The PDK used here is ASAP7 with modified .lib files: the timing, capacitance and power values were changed, while the .lef, .gds and wire RC files are unchanged. All results below are for the modified .lib, and differ from what the original PDK gives.

<file path="config.mk">
export PLATFORM = asap7
export DESIGN_NAME = sprite_rom_arbiter
export DESIGN_NICKNAME = d
export VERILOG_FILES = /design/src/rtl/sprite_rom_arbiter.sv
export SDC_FILE = /design/constraint.sdc
export NUM_CORES = 1
export LEC_CHECK = 0
export BUFFER_PORTS_ARGS = -buffer_cell BUFx2_ASAP7_75t_R
export CAP_MARGIN = 40
export CORE_MARGIN = 1
export CORE_UTILIZATION = 50
export CORNER = WC
export DETAILED_ROUTE_END_ITERATION = 6
export GPL_TIMING_DRIVEN = 0
export PLACE_DENSITY = 0.81
export SETUP_SLACK_MARGIN = 50.0
export SYNTH_ARGS = -nofsm -noshare
export SYNTH_HDL_FRONTEND = slang
export SYNTH_SLANG_ARGS = --single-unit
export WC_NLDM_LIB_FILES = /design/modified/asap7sc7p5t_AO_RVT_SS_nldm_211120.lib /design/modified/asap7sc7p5t_INVBUF_RVT_SS_nldm_220122.lib /design/modified/asap7sc7p5t_OA_RVT_SS_nldm_211120.lib /design/modified/asap7sc7p5t_SIMPLE_RVT_SS_nldm_211120.lib /design/modified/asap7sc7p5t_SEQ_RVT_SS_nldm_220123.lib
</file>
<file path="constraint.sdc">
# times in ps, capacitances in fF
create_clock -name clk -period 790 [get_ports clk]
set_input_delay 79 -clock clk [delete_from_list [all_inputs] [get_ports clk]]
set_output_delay 79 -clock clk [all_outputs]
set_load 5 [all_outputs]
</file>
<file path="src/rtl/sprite_rom_arbiter.sv">
// Arbitrates one synchronous-read sprite ROM among NUM_REQ requesters.
// Each grant issues a registered ROM address and returns a tagged response two cycles later.
module sprite_rom_arbiter #(
    parameter int DATA_WIDTH = 12,
    parameter int ADDR_WIDTH = 20,
    parameter int NUM_REQ    = 4,
    parameter bit PRIO0      = 1'b1,
    parameter int MAX_WAIT   = 15,
    parameter int MAX_BURST  = 8
) (
    input  logic                          clk,
    input  logic                          reset_n,
    input  logic [NUM_REQ-1:0]            req,
    input  logic [NUM_REQ*ADDR_WIDTH-1:0] req_addr,
    input  logic [NUM_REQ-1:0]            lock,
    output logic [NUM_REQ-1:0]            gnt,
    output logic [ADDR_WIDTH-1:0]         rom_addr,
    input  logic [DATA_WIDTH-1:0]         rom_data,
    output logic [NUM_REQ-1:0]            rsp_valid,
    output logic [DATA_WIDTH-1:0]         rsp_data,
    output logic                          busy
);
    localparam int IDX_W   = $clog2(NUM_REQ);
    localparam int WAIT_W  = $clog2(MAX_WAIT + 1);
    localparam int BURST_W = $clog2(MAX_BURST + 1);
    localparam logic [WAIT_W-1:0]  WAIT_MAX  = WAIT_W'(MAX_WAIT);
    localparam logic [BURST_W-1:0] BURST_MAX = BURST_W'(MAX_BURST);
    localparam logic [IDX_W-1:0]   RR_RESET  = IDX_W'(NUM_REQ - 1);

    logic [NUM_REQ-1:0][WAIT_W-1:0] wait_q, wait_d;
    logic [BURST_W-1:0]             burst_q, burst_d;
    logic [NUM_REQ-1:0]             lock_hold_q, lock_hold_d;
    logic [IDX_W-1:0]               rr_ptr_q, rr_ptr_d;
    logic [ADDR_WIDTH-1:0]          rom_addr_q, rom_addr_d;
    logic [NUM_REQ-1:0]             s1_gnt_q, s1_gnt_d;
    logic [NUM_REQ-1:0]             rsp_valid_q, rsp_valid_d;

    logic                           starve_hit, lock_win, rr_hit, win_valid, lock_sel;
    logic [IDX_W-1:0]               starve_idx, lock_idx, rr_idx, rr_cand, win_idx;
    logic [NUM_REQ-1:0]             gnt_c;

    // Handshake: a requester holds req (and its address) until it sees gnt in the same
    // cycle; that cycle is the transfer, and rsp_valid for it appears two cycles later.
    always_comb begin
        starve_hit = 1'b0;
        starve_idx = '0;
        for (int k = NUM_REQ - 1; k >= 0; k--) begin
            if (req[k] && (wait_q[k] == WAIT_MAX)) begin
                starve_hit = 1'b1;
                starve_idx = IDX_W'(k);
            end
        end

        lock_idx = '0;
        for (int k = 0; k < NUM_REQ; k++) begin
            if (lock_hold_q[k]) lock_idx = IDX_W'(k);
        end
        lock_win = (|(lock_hold_q & req)) && (burst_q < BURST_MAX);

        // Descending scan so the nearest requester after rr_ptr overwrites the rest.
        rr_hit  = 1'b0;
        rr_idx  = '0;
        rr_cand = '0;
        for (int i = NUM_REQ; i >= 1; i--) begin
            rr_cand = IDX_W'((int'(rr_ptr_q) + i) % NUM_REQ);
            if (req[rr_cand] && !(PRIO0 && (rr_cand == '0))) begin
                rr_hit = 1'b1;
                rr_idx = rr_cand;
            end
        end

        win_valid = 1'b1;
        lock_sel  = 1'b0;
        win_idx   = '0;
        if (starve_hit) begin
            win_idx = starve_idx;
        end else if (lock_win) begin
            win_idx  = lock_idx;
            lock_sel = 1'b1;
        end else if (PRIO0 && req[0]) begin
            win_idx = '0;
        end else if (rr_hit) begin
            win_idx = rr_idx;
        end else begin
            win_valid = 1'b0;
        end

        gnt_c = '0;
        if (win_valid && reset_n) gnt_c[win_idx] = 1'b1;
    end

    always_comb begin
        rr_ptr_d = win_valid ? win_idx : rr_ptr_q;
        for (int k = 0; k < NUM_REQ; k++) begin
            if (gnt_c[k] || !req[k]) begin
                wait_d[k] = '0;
            end else if (wait_q[k] == WAIT_MAX) begin
                wait_d[k] = WAIT_MAX;
            end else begin
                wait_d[k] = wait_q[k] + WAIT_W'(1);
            end
        end
        if (!win_valid) begin
            burst_d = '0;
        end else if (lock_sel) begin
            burst_d = burst_q + BURST_W'(1);
        end else begin
            burst_d = BURST_W'(1);
        end
        lock_hold_d = gnt_c & lock;
        rom_addr_d  = win_valid ? req_addr[win_idx*ADDR_WIDTH +: ADDR_WIDTH] : rom_addr_q;
        s1_gnt_d    = gnt_c;
        rsp_valid_d = s1_gnt_q;
    end

    always_ff @(posedge clk or negedge reset_n) begin
        if (!reset_n) begin
            wait_q      <= '0;
            burst_q     <= '0;
            lock_hold_q <= '0;
            rr_ptr_q    <= RR_RESET;
            rom_addr_q  <= '0;
            s1_gnt_q    <= '0;
            rsp_valid_q <= '0;
        end else begin
            wait_q      <= wait_d;
            burst_q     <= burst_d;
            lock_hold_q <= lock_hold_d;
            rr_ptr_q    <= rr_ptr_d;
            rom_addr_q  <= rom_addr_d;
            s1_gnt_q    <= s1_gnt_d;
            rsp_valid_q <= rsp_valid_d;
        end
    end

    assign gnt       = gnt_c;
    assign rom_addr  = rom_addr_q;
    assign rsp_valid = rsp_valid_q;
    assign rsp_data  = rom_data;
    assign busy      = (|s1_gnt_q) | (|rsp_valid_q);

endmodule

</file>
<file path="asap7_excerpts/config.mk">
# Excerpt of asap7/config.mk
# The design's config.mk overrides what is set with ?=.
export DONT_USE_CELLS          = *x1p*_ASAP7* *xp*_ASAP7*
export DONT_USE_CELLS          += SDF* ICG*
export IO_PLACER_H             ?= M4
export IO_PLACER_V             ?= M5
export PLACE_DENSITY ?= 0.60
export MIN_ROUTING_LAYER       ?= M2
export MIN_CLK_ROUTING_LAYER   ?= M4
export MAX_ROUTING_LAYER       ?= M7
</file>
<file path="asap7_excerpts/tech.lef">
# Excerpt of asap7/lef/asap7_tech_1x_201209.lef
LAYER M2
  TYPE ROUTING ;
  DIRECTION HORIZONTAL ;
  WIDTH 0.018 ;
  PITCH 0.045 0.036 ;
END M2
LAYER M3
  TYPE ROUTING ;
  DIRECTION VERTICAL ;
  PITCH 0.036 ;
  WIDTH 0.018 ;
END M3
LAYER M4
  TYPE ROUTING ;
  DIRECTION HORIZONTAL ;
  PITCH 0.048 ;
  WIDTH 0.024 ;
END M4
LAYER M5
  TYPE ROUTING ;
  DIRECTION VERTICAL ;
  PITCH 0.048 ;
  WIDTH 0.024 ;
END M5
LAYER M6
  TYPE ROUTING ;
  DIRECTION HORIZONTAL ;
  PITCH 0.064 ;
  WIDTH 0.032 ;
END M6
LAYER M7
  TYPE ROUTING ;
  DIRECTION VERTICAL ;
  PITCH 0.064 ;
  WIDTH 0.032 ;
  TYPE ROUTING ;
  DIRECTION VERTICAL ;
END M7
# Excerpt of asap7/lef/asap7sc7p5t_28_R_1x_220121a.lef
SITE asap7sc7p5t
  CLASS CORE ;
  SIZE 0.054 BY 0.270 ;
END asap7sc7p5t
</file>
<file path="asap7_excerpts/setRC.tcl">
# Excerpt of asap7/setRC.tcl
# kohm/um and fF/um, for estimates until the routed wires are extracted.
set_layer_rc -layer M2 -resistance 4.62311E-02 -capacitance 1.84542E-01
set_layer_rc -layer M3 -resistance 3.63251E-02 -capacitance 1.53955E-01
set_layer_rc -layer M4 -resistance 2.03083E-02 -capacitance 1.89434E-01
set_layer_rc -layer M5 -resistance 1.93005E-02 -capacitance 1.71593E-01
set_layer_rc -layer M6 -resistance 1.18619E-02 -capacitance 1.76146E-01
set_layer_rc -layer M7 -resistance 1.25311E-02 -capacitance 1.47030E-01
set_wire_rc -signal -resistance 3.23151E-02 -capacitance 1.73323E-01
set_wire_rc -clock -resistance 5.13971E-02 -capacitance 1.44549E-01
</file>
<file path="asap7_excerpts/modified/cells.lib">
/* modified .lib (not the original values) */
/* Excerpt of the modified library that the flow read. It holds, for a selection of cell families,
   the type with the most total area after synthesis. Some cells of the worst setup path after
   synthesis are included. Some of that path's arcs have their delay table, with only the index
   points near the path's slews and loads. Of an arc's conditions, only those that set its delay on
   the path are kept. The other tables are samples, cut to their first index points. All files have
   the units and conditions of the first. Other cells, attributes and tables are omitted. */
/* /design/modified/asap7sc7p5t_AO_RVT_SS_nldm_211120.lib (modified) */
library (asap7sc7p5t_AO_RVT_SS_nldm_211120) {
  delay_model : table_lookup;
  capacitive_load_unit (1,ff);
  leakage_power_unit : "1pW";
  time_unit : "1ps";
  voltage_unit : "1V";
  input_threshold_pct_fall : 50;
  input_threshold_pct_rise : 50;
  nom_voltage : 0.63;
  output_threshold_pct_fall : 50;
  output_threshold_pct_rise : 50;
  slew_lower_threshold_pct_fall : 10;
  slew_lower_threshold_pct_rise : 10;
  slew_upper_threshold_pct_fall : 90;
  slew_upper_threshold_pct_rise : 90;
  lu_table_template (delay_template_7x7_x1) {
    variable_1 : input_net_transition;
    variable_2 : total_output_net_capacitance;
  }
  power_lut_template (power_template_7x7_x1) {
    variable_1 : input_transition_time;
    variable_2 : total_output_net_capacitance;
  }
  cell (AO211x2_ASAP7_75t_R) {
    area : 0.23328;
    leakage_power () {
      value : 4072.34;
    }
    pin (Y) {
      direction : output;
      function : "(A1 * A2) + (B) + (C)";
      max_capacitance : 92.16;
      internal_power () {
        related_pin : "C";
        when : "(!A1 * !A2 * !B)";
        rise_power (power_template_7x7_x1) {
          index_1 ("5, 10, 20");
          index_2 ("1.44, 2.88");
          values ( \
            "0.0663066, 0.0693382", \
            "0.0640737, 0.0671485", \
            "0.0609352, 0.0637562" \
          );
        }
      }
    }
    pin (A1) {
      direction : input;
      capacitance : 0.953205;
      rise_capacitance : 0.942965;
      fall_capacitance : 0.953205;
    }
    pin (A2) {
      direction : input;
      capacitance : 0.897195;
      rise_capacitance : 0.892099;
      fall_capacitance : 0.897195;
    }
    pin (B) {
      direction : input;
      capacitance : 0.867842;
      rise_capacitance : 0.85825;
      fall_capacitance : 0.867842;
    }
    pin (C) {
      direction : input;
      capacitance : 0.912734;
      rise_capacitance : 0.912734;
      fall_capacitance : 0.910398;
    }
  }
  cell (AOI22x1_ASAP7_75t_R) {
    area : 0.1458;
    pin (Y) {
      direction : output;
      function : "(!A1 * !B1) + (!A1 * !B2) + (!A2 * !B1) + (!A2 * !B2)";
      max_capacitance : 46.08;
      timing () {
        related_pin : "B2";
        timing_sense : negative_unate;
        timing_type : combinational;
        when : "(!A1 * A2 * B1)";
        cell_rise (delay_template_7x7_x1) {
          index_1 ("5, 10, 20");
          index_2 ("2.88, 5.76, 11.52");
          values ( \
            "18.6422, 29.4385, 50.9527", \
            "19.4847, 30.3091, 51.8452", \
            "20.9905, 31.8401, 53.3905" \
          );
        }
      }
    }
    pin (A1) {
      direction : input;
      capacitance : 1.11605;
      rise_capacitance : 1.11605;
      fall_capacitance : 1.10126;
    }
    pin (A2) {
      direction : input;
      capacitance : 1.26796;
      rise_capacitance : 1.26796;
      fall_capacitance : 1.26745;
    }
    pin (B1) {
      direction : input;
      capacitance : 1.01827;
      rise_capacitance : 1.01827;
      fall_capacitance : 1.01502;
    }
    pin (B2) {
      direction : input;
      capacitance : 1.17334;
      rise_capacitance : 1.16248;
      fall_capacitance : 1.17334;
    }
  }
}
/* /design/modified/asap7sc7p5t_INVBUF_RVT_SS_nldm_220122.lib (modified) */
library (asap7sc7p5t_INVBUF_RVT_SS_nldm_211120) {
  lu_table_template (delay_template_7x7_x1) {
    variable_1 : input_net_transition;
    variable_2 : total_output_net_capacitance;
  }
  cell (BUFx2_ASAP7_75t_R) {
    area : 0.0729;
    leakage_power () {
      value : 2791.13;
    }
    pin (Y) {
      direction : output;
      function : "A";
      max_capacitance : 92.16;
      timing () {
        related_pin : "A";
        timing_sense : positive_unate;
        timing_type : combinational;
        cell_rise (delay_template_7x7_x1) {
          index_1 ("5, 10, 20");
          index_2 ("1.44, 2.88, 5.76");
          values ( \
            "21.7223, 26.4373, 35.0352", \
            "23.4107, 28.1468, 36.6563", \
            "26.6083, 31.3017, 39.9075" \
          );
        }
      }
    }
    pin (A) {
      direction : input;
      capacitance : 0.58754;
      rise_capacitance : 0.58754;
      fall_capacitance : 0.587395;
    }
  }
  cell (INVx1_ASAP7_75t_R) {
    area : 0.04374;
    leakage_power () {
      value : 876.876;
    }
    pin (Y) {
      direction : output;
      function : "!A";
      max_capacitance : 46.08;
      timing () {
        related_pin : "A";
        timing_sense : negative_unate;
        timing_type : combinational;
        cell_rise (delay_template_7x7_x1) {
          index_1 ("20, 40");
          index_2 ("2.88, 5.76, 11.52");
          values ( \
            "17.8825, 29.0991, 51.5363", \
            "22.5125, 33.7615, 56.1306" \
          );
        }
      }
    }
    pin (A) {
      direction : input;
      capacitance : 0.74082;
      rise_capacitance : 0.74082;
      fall_capacitance : 0.739983;
    }
  }
}
/* /design/modified/asap7sc7p5t_OA_RVT_SS_nldm_211120.lib (modified) */
library (asap7sc7p5t_OA_RVT_SS_nldm_211120) {
  lu_table_template (delay_template_7x7_x1) {
    variable_1 : input_net_transition;
    variable_2 : total_output_net_capacitance;
  }
  cell (OA33x2_ASAP7_75t_R) {
    area : 0.1458;
    pin (Y) {
      direction : output;
      function : "(A1 * B1) + (A1 * B2) + (A1 * B3) + (A2 * B1) + (A2 * B2) + (A2 * B3) + (A3 * B1) + (A3 * B2) + (A3 * B3)";
      max_capacitance : 92.16;
      timing () {
        related_pin : "A3";
        timing_sense : positive_unate;
        timing_type : combinational;
        when : "(!A1 * !A2 * B1 * !B2 * !B3)";
        cell_fall (delay_template_7x7_x1) {
          index_1 ("20, 40, 80");
          index_2 ("1.44, 2.88");
          values ( \
            "64.5382, 71.8924", \
            "69.9098, 77.2524", \
            "81.7077, 89.0309" \
          );
        }
      }
    }
    pin (A1) {
      direction : input;
      capacitance : 0.451697;
      rise_capacitance : 0.451696;
      fall_capacitance : 0.451697;
    }
    pin (A2) {
      direction : input;
      capacitance : 0.424919;
      rise_capacitance : 0.424919;
      fall_capacitance : 0.42364;
    }
    pin (A3) {
      direction : input;
      capacitance : 0.48355;
      rise_capacitance : 0.48355;
      fall_capacitance : 0.476771;
    }
    pin (B1) {
      direction : input;
      capacitance : 0.481967;
      rise_capacitance : 0.477816;
      fall_capacitance : 0.481967;
    }
    pin (B2) {
      direction : input;
      capacitance : 0.463227;
      rise_capacitance : 0.459872;
      fall_capacitance : 0.463227;
    }
    pin (B3) {
      direction : input;
      capacitance : 0.516115;
      rise_capacitance : 0.516115;
      fall_capacitance : 0.515796;
    }
  }
  cell (OAI21x1_ASAP7_75t_R) {
    area : 0.11664;
    leakage_power () {
      value : 2730.17;
    }
    pin (Y) {
      direction : output;
      function : "(!A1 * !A2) + (!B)";
      max_capacitance : 46.08;
    }
    pin (A1) {
      direction : input;
      capacitance : 0.976828;
      rise_capacitance : 0.976828;
      fall_capacitance : 0.967556;
    }
    pin (A2) {
      direction : input;
      capacitance : 0.830649;
      rise_capacitance : 0.830649;
      fall_capacitance : 0.828874;
    }
    pin (B) {
      direction : input;
      capacitance : 1.10918;
      rise_capacitance : 1.10831;
      fall_capacitance : 1.10918;
    }
  }
}
/* /design/modified/asap7sc7p5t_SIMPLE_RVT_SS_nldm_211120.lib (modified) */
library (asap7sc7p5t_SIMPLE_RVT_SS_nldm_211120) {
  lu_table_template (delay_template_7x7_x1) {
    variable_1 : input_net_transition;
    variable_2 : total_output_net_capacitance;
  }
  power_lut_template (power_template_7x7_x1) {
    variable_1 : input_transition_time;
    variable_2 : total_output_net_capacitance;
  }
  cell (AND2x4_ASAP7_75t_R) {
    area : 0.1458;
    pin (Y) {
      direction : output;
      function : "(A * B)";
      max_capacitance : 184.32;
      timing () {
        related_pin : "A";
        timing_sense : positive_unate;
        timing_type : combinational;
        cell_fall (delay_template_7x7_x1) {
          index_1 ("20, 40");
          index_2 ("2.88, 5.76");
          values ( \
            "32.1257, 36.5561", \
            "39.1077, 43.4999" \
          );
        }
      }
    }
    pin (A) {
      direction : input;
      capacitance : 0.962341;
      rise_capacitance : 0.962341;
      fall_capacitance : 0.942599;
    }
    pin (B) {
      direction : input;
      capacitance : 0.924022;
      rise_capacitance : 0.923477;
      fall_capacitance : 0.924022;
    }
  }
  cell (AND3x1_ASAP7_75t_R) {
    area : 0.08748;
    leakage_power () {
      value : 1749.05;
    }
    pin (Y) {
      direction : output;
      function : "(A * B * C)";
      max_capacitance : 46.08;
      internal_power () {
        related_pin : "C";
        rise_power (power_template_7x7_x1) {
          index_1 ("5, 10, 20");
          index_2 ("0.72, 1.44, 2.88");
          values ( \
            "0.0686553, 0.0712066, 0.0738299", \
            "0.0670169, 0.0695115, 0.0721321", \
            "0.0647346, 0.0670712, 0.0696356" \
          );
        }
      }
    }
    pin (A) {
      direction : input;
      capacitance : 0.554155;
      rise_capacitance : 0.552516;
      fall_capacitance : 0.554155;
    }
    pin (B) {
      direction : input;
      capacitance : 0.516244;
      rise_capacitance : 0.516244;
      fall_capacitance : 0.507004;
    }
    pin (C) {
      direction : input;
      capacitance : 0.515446;
      rise_capacitance : 0.515446;
      fall_capacitance : 0.50442;
    }
  }
  cell (NAND2x1_ASAP7_75t_R) {
    area : 0.08748;
    leakage_power () {
      value : 1795.02;
    }
    pin (Y) {
      direction : output;
      function : "(!A) + (!B)";
      max_capacitance : 46.08;
    }
    pin (A) {
      direction : input;
      capacitance : 0.943397;
      rise_capacitance : 0.943397;
      fall_capacitance : 0.910268;
    }
    pin (B) {
      direction : input;
      capacitance : 0.942933;
      rise_capacitance : 0.942839;
      fall_capacitance : 0.942933;
    }
  }
  cell (NAND2x2_ASAP7_75t_R) {
    area : 0.1458;
    pin (Y) {
      direction : output;
      function : "(!A) + (!B)";
      max_capacitance : 92.16;
      timing () {
        related_pin : "A";
        timing_sense : negative_unate;
        timing_type : combinational;
        cell_fall (delay_template_7x7_x1) {
          index_1 ("40, 80");
          index_2 ("2.88, 5.76");
          values ( \
            "16.7033, 22.1608", \
            "21.3304, 28.0928" \
          );
        }
      }
    }
    pin (A) {
      direction : input;
      capacitance : 1.82704;
      rise_capacitance : 1.82704;
      fall_capacitance : 1.76494;
    }
    pin (B) {
      direction : input;
      capacitance : 1.94917;
      rise_capacitance : 1.94917;
      fall_capacitance : 1.94681;
    }
  }
  cell (NOR2x1_ASAP7_75t_R) {
    area : 0.08748;
    leakage_power () {
      value : 1595.99;
    }
    pin (Y) {
      direction : output;
      function : "(!A * !B)";
      max_capacitance : 46.08;
      timing () {
        related_pin : "A";
        timing_sense : negative_unate;
        timing_type : combinational;
        cell_rise (delay_template_7x7_x1) {
          index_1 ("5, 10, 20");
          index_2 ("0.72, 1.44");
          values ( \
            "13.108, 17.4791", \
            "14.6422, 19.0457", \
            "17.2981, 21.7345" \
          );
        }
      }
    }
    pin (A) {
      direction : input;
      capacitance : 0.874391;
      rise_capacitance : 0.849176;
      fall_capacitance : 0.874391;
    }
    pin (B) {
      direction : input;
      capacitance : 0.888758;
      rise_capacitance : 0.888758;
      fall_capacitance : 0.887156;
    }
  }
  cell (OR3x1_ASAP7_75t_R) {
    area : 0.08748;
    leakage_power () {
      value : 2836.11;
    }
    pin (Y) {
      direction : output;
      function : "(A) + (B) + (C)";
      max_capacitance : 46.08;
      timing () {
        related_pin : "C";
        timing_sense : positive_unate;
        timing_type : combinational;
        cell_fall (delay_template_7x7_x1) {
          index_1 ("20, 40, 80, 160");
          index_2 ("2.88, 5.76");
          values ( \
            "43.8042, 54.9504", \
            "46.4209, 57.5945", \
            "50.9819, 62.2634", \
            "57.4322, 69.0142" \
          );
        }
      }
    }
    pin (A) {
      direction : input;
      capacitance : 0.768851;
      rise_capacitance : 0.768851;
      fall_capacitance : 0.767815;
    }
    pin (B) {
      direction : input;
      capacitance : 0.715264;
      rise_capacitance : 0.706033;
      fall_capacitance : 0.715264;
    }
    pin (C) {
      direction : input;
      capacitance : 0.715994;
      rise_capacitance : 0.703486;
      fall_capacitance : 0.715994;
    }
  }
  cell (TIEHIx1_ASAP7_75t_R) {
    area : 0.04374;
    leakage_power () {
      value : 1.33165;
    }
    pin (H) {
      direction : output;
      function : "1";
    }
  }
  cell (XOR2x2_ASAP7_75t_R) {
    area : 0.16038;
    leakage_power () {
      value : 7570.52;
    }
    pin (Y) {
      direction : output;
      function : "(A * !B) + (!A * B)";
      max_capacitance : 92.16;
      timing () {
        related_pin : "A";
        timing_sense : positive_unate;
        timing_type : combinational;
        when : "!B";
        cell_rise (delay_template_7x7_x1) {
          index_1 ("5, 10, 20");
          index_2 ("1.44, 2.88, 5.76");
          values ( \
            "19.7619, 23.4146, 29.7082", \
            "20.6333, 24.2782, 30.5673", \
            "22.1344, 25.7791, 32.0581" \
          );
        }
      }
    }
    pin (A) {
      direction : input;
      capacitance : 1.18616;
      rise_capacitance : 1.09691;
      fall_capacitance : 1.18616;
    }
    pin (B) {
      direction : input;
      capacitance : 1.26162;
      rise_capacitance : 1.26162;
      fall_capacitance : 1.25041;
    }
  }
}
/* /design/modified/asap7sc7p5t_SEQ_RVT_SS_nldm_220123.lib (modified) */
library (asap7sc7p5t_SEQ_RVT_SS_nldm_220123) {
  lu_table_template (delay_template_7x7) {
    variable_1 : input_net_transition;
    variable_2 : total_output_net_capacitance;
  }
  power_lut_template (passive_power_template_7x1) {
    variable_1 : input_transition_time;
  }
  cell (DFFASRHQNx1_ASAP7_75t_R) {
    area : 0.37908;
    leakage_power () {
      value : 4484.92;
    }
    pin (QN) {
      direction : output;
      function : "IQN";
      max_capacitance : 46.08;
      timing () {
        related_pin : "CLK";
        timing_sense : non_unate;
        timing_type : rising_edge;
        cell_fall (delay_template_7x7) {
          index_1 ("5, 10");
          index_2 ("2.88, 5.76");
          values ( \
            "91.4267, 109.511", \
            "93.06, 111.132" \
          );
        }
      }
    }
    pin (CLK) {
      direction : input;
      capacitance : 0.520778;
      rise_capacitance : 0.520778;
      fall_capacitance : 0.520075;
      internal_power () {
        when : "(!D * !RESETN * !SETN * !QN)";
        rise_power (passive_power_template_7x1) {
          index_1 ("5, 10, 20");
          values ( \
            "0.163446, 0.162236, 0.160319" \
          );
        }
      }
    }
    pin (D) {
      direction : input;
      capacitance : 0.633373;
      rise_capacitance : 0.633373;
      fall_capacitance : 0.626032;
    }
    pin (RESETN) {
      direction : input;
      capacitance : 0.84483;
      rise_capacitance : 0.84483;
      fall_capacitance : 0.841279;
    }
    pin (SETN) {
      direction : input;
      capacitance : 1.23169;
      rise_capacitance : 1.23169;
      fall_capacitance : 1.23108;
    }
    ff (IQN,IQNN) {
      clear : "!SETN";
      clocked_on : "CLK";
      next_state : "!D";
      preset : "!RESETN";
    }
  }
}
</file>
The following results are with the modified .lib, not the original.
======== The excerpt's cells in the synthesized netlist ========
instances and area
  cell              number  area (um^2)
  DFFASRHQNx1       54      20.470
  AO211x2           40      9.331
  AND3x1            49      4.287
  BUFx2             34      2.479
  NOR2x1            26      2.274
  INVx1             46      2.012
  OAI21x1           9       1.050
  OR3x1             12      1.050
  NAND2x1           9       0.787
  XOR2x2            3       0.481
  AND2x4            2       0.292
  AOI22x1           1       0.146
  NAND2x2           1       0.146
  OA33x2            1       0.146
  TIEHIx1           1       0.044
  other types (21)  73      10.425
  total             361     55.419

======== Cell delays on the worst setup path before layout ========
Ideal clock, no wire load.
start of the path
  path type ............................... reg-to-output
  launch clock arrival .................... 0.0 ps
arc by arc
  cell         arc        edges         input transition (ps)  fanout  output load (fF)  arc delay (ps)  arrival at the output (ps)
  DFFASRHQNx1  CLK -> QN  rise -> fall  0.0                    5       3.96              96.6            96.6
  OR3x1        C -> Y     fall -> fall  61.8                   4       3.02              49.5            146.0
  OA33x2       A3 -> Y    fall -> fall  30.1                   2       1.85              69.4            215.4
  AND2x4       A -> Y     fall -> fall  29.6                   4       3.13              35.9            251.3
  AOI22x1      B2 -> Y    fall -> rise  15.0                   6       5.14              28.7            280.0
  NAND2x2      A -> Y     rise -> fall  51.5                   8       4.82              22.0            302.0
  OR3x1        B -> Y     fall -> fall  24.1                   5       2.77              43.5            345.4
  INVx1        A -> Y     fall -> rise  27.9                   2       5.63              30.5            375.9
end of the path
  arrival time ............................ 375.9 ps
  data required time ...................... 711.0 ps
  slack ................................... 335.1 ps

The following results are with the modified .lib, not the original.
==> results.md <==
- Yosys cell types: 36
- Die W: 12.5 um
- Worst-skew pair later-pin latency: 84 ps
- Die area: 157 sq um
- DR WL/cell: 1.73 um
- Depth of the CTS H-tree: 2
- Hold Fails Final Rpt: 0
- Rows: 38
- Register area share after synthesis: 36.9%
- Setup violators final: 0
- Type of origin of the critical path: flip-flop
- Required @ worst endpoint: 711 ps
- GR Util All Layers: 8.88%
- Area of the multi-input gates: 29.5 sq um
- Reg2reg start: wait_q[0]
- Crit end category: primary output
- RePlAce Congestion: 0.549
- Commonest non-fill, non-tap cell in the layout: BUFx2
- R2R depth: 8
- Capturing point of the worst reg2reg path: rom_addr[19]
- Worst path max stage delay: 120 ps
- Power density over the cells: 2050 nW/um^2
- DP Worst Slack: 270 ps
- Reg clk slew, reported paths: 71 ps
- M4 wire length: 163 um
- Clock sink total: 54
- Hold Buf Count CTS: 1
- Slew margin rel.: 69.3%
- CTS Root Buffer Type: BUFx2
- Total Wirelength: 1100 um
- CTS tree: built
- Core region area: 107 sq um
- Post-CTS setup buffers: 0
- Ys flop type: DFFASRHQNx1
- Largest net degree at the start of global routing: 24
- First-pass GRT wire length: 1800 um
- Worst reg-to-reg setup slack: 314 ps
- Max Cap Viol: 0
- Clock Skews: 10.2 ps
- Buffer levels on the longest clock path: 2
- Fin nets: 659
- Top layer in use: M5
- TritonCTS buffer count: 5
- CP arrival: 530 ps
- Final setup TNS: 0 ps
- Worst hold path class: primary input to async pin
- Crit share post-route: 77.1%
- Critical path class: flip-flop to primary output
- Wl on M2: 381 um
- Total length of routed M3 wires: 509 um
- Via Count: 4,031
- Final HPWL from detailed placement: 950 um
- Iteration-0 DRC count of the detailed router: 63
- Synth Area per Inst: 0.154 sq um
- Gr ovfl total: 0
- Worst slew pin tran: 98.1 ps
- Post-synth ARST share: 100%
- Min Clock Period, post-route: 609 ps
- Crit-path slowest cell: DFFASRHQNx1
- Worst vdd ir: 1.01 mV
- Ant. Diodes: 0
- Post-Synthesis Cells: 361
- DRC: 0
- Flops & latches, synth: 54
- Most frequent cells in the layout: BUFx2 (173), DFFASRHQNx1 (54), TIEHIx1 (54)
- Share of cells above drive strength 1: 49.1%
- Max Slew Vio Count: 0
- Run status: complete, no violations
- Total area of sequential cells: 20.5 sq um
- Mapped cell area: 55.4 sq um
- Post-route ant nets: 0
- Top-level port count: 143
- I/O Buffers: 129
- Vert. Die Dim: 12.5 um
- Max Freq: 1640 MHz
- Crit Path Max Fanout: 8
- Detailed Routing Iterations Pass 1: 3
- RSZ-0062 raised after global routing: false
- CTS resizes: 0
- Leakage: 961 nW
- Synth warn: 1
- CP Cell Sequence: OR3x1, OA33x2, AND2x4, AOI22x1, NAND2x2, OR3x1, INVx1, BUFx2
- Vias in the first global route: 3,892
- Most used cell, CP: OR3x1
- Drt via density: 6.36
- Initial Util: 51.6%
- Area Overhead vs Synth: 28.0%
- Filler Cell Count: 534
- Setup slack after layout: 181 ps
-- report_power, final --
group          internal [mW]  switching, mW  total (mW)
clock                0.00765         0.0224      0.0301
sequential            0.0425        0.00620      0.0488
combinational         0.0263         0.0396      0.0667
total                 0.0764         0.0683       0.146
-- flip-flops by register name, indices dropped and copies added, names as in the netlist --
register / count
burst_q: 4
lock_hold_q: 4
rom_addr: 20
rr_ptr_q: 2
rsp_valid: 4
rsp_valid_d: 4
wait_q: 16
-- Yosys cell counts (2+ instances only) --
master       instances  area share, %
AND4x2               2           0.42
OAI21x1              9            1.9
OR4x2                2           0.42
DFFASRHQNx1         54             37
AND2x4               2           0.53
OR4x1                5           0.92
OAI22x1              2           0.53
OA211x2              7            1.5
OR3x1               12            1.9
OA21x2               4           0.74
AND4x1               8            1.5
AO31x2              20            8.4
BUFx2               34            4.5
INVx1               46            3.6
BUFx3                5           0.79
XOR2x2               3           0.87
NAND2x1              9            1.4
AND3x1              49            7.7
NOR2x1              26            4.1
BUFx6f               3           0.79
AND5x1               2           0.42
AO211x2             40             17
AO21x1               4           0.63
-- logic make-up (layout without fill, tap and decap cells) --
group	Yosys count	after routing	synth area share [%]
AO/OA/AOI/OAI	92	92	32.0
XOR/XNOR	3	3	0.868
buffers and inverters	89	233	9.81
other	1	54	0.0789
flip-flops	54	54	36.9
AND/OR/NAND/NOR	122	122	20.3
-- worst max-delay path: cells and delay by family (launching register included) --
| kind | cells | cell delay, ps |
|---|---|---|
| AND/OR/NAND/NOR | 4 | 164 |
| buffers and inverters | 2 | 54 |
| AO/OA/AOI/OAI | 2 | 106 |
| flip-flops | 1 | 120 |
-- final cells by class --
| type | instances | share of cell area (%) |
|---|---|---|
| plain buffers | 42 | 4.73 |
| clock buffers | 7 | 0.781 |
| clock inverters | 1 | 0.144 |
| inverters | 47 | 2.94 |
| multi-input cells | 217 | 41.6 |
| flip-flops and latches | 54 | 28.9 |
| well taps | 76 | 3.13 |
| tie cells | 54 | 3.33 |
| repair buffers | 136 | 14.5 |
-- stage by stage --
step	power (mW)	instance area [sq um]	cells	util (%)	hold slack (ps)
floorplan	0.0969	57.7	414	-	41.3
global placement	0.115	69.4	619	64.5	61.2
detailed placement	0.117	69.9	621	65.0	61.7
CTS	0.146	70.6	630	65.7	2.03
global route	0.152	70.9	634	66.0	5.11
finish	0.146	70.9	634	66.0	11.1
-- worst max-delay path by stage --
| stage | startpoint | endpoint | slack [ps] | cells past startpoint |
|---|---|---|---|---|
| 2_1_floorplan | wait_q[0] | gnt[2] | 335 | 7 |
| 3_3_place_gp | req[1] | gnt[3] | 271 | 9 |
| 3_5_place_dp | req[1] | gnt[3] | 270 | 9 |
| 4_1_cts | wait_q[0] | gnt[2] | 181 | 8 |
| 5_1_grt | wait_q[0] | gnt[2] | 159 | 8 |
| 6_report | wait_q[0] | gnt[2] | 181 | 8 |
-- per-layer routing --
metal / track usage (%) / vias to the layer above
M1: - / 1604
M2: 18.3 / 2098
M3: 17.2 / 276
M4: 6.07 / 53
M5: 2.40 / 0
M6: 0 / 0
M7: 0 / -
Power figures use the tool's default switching activity.
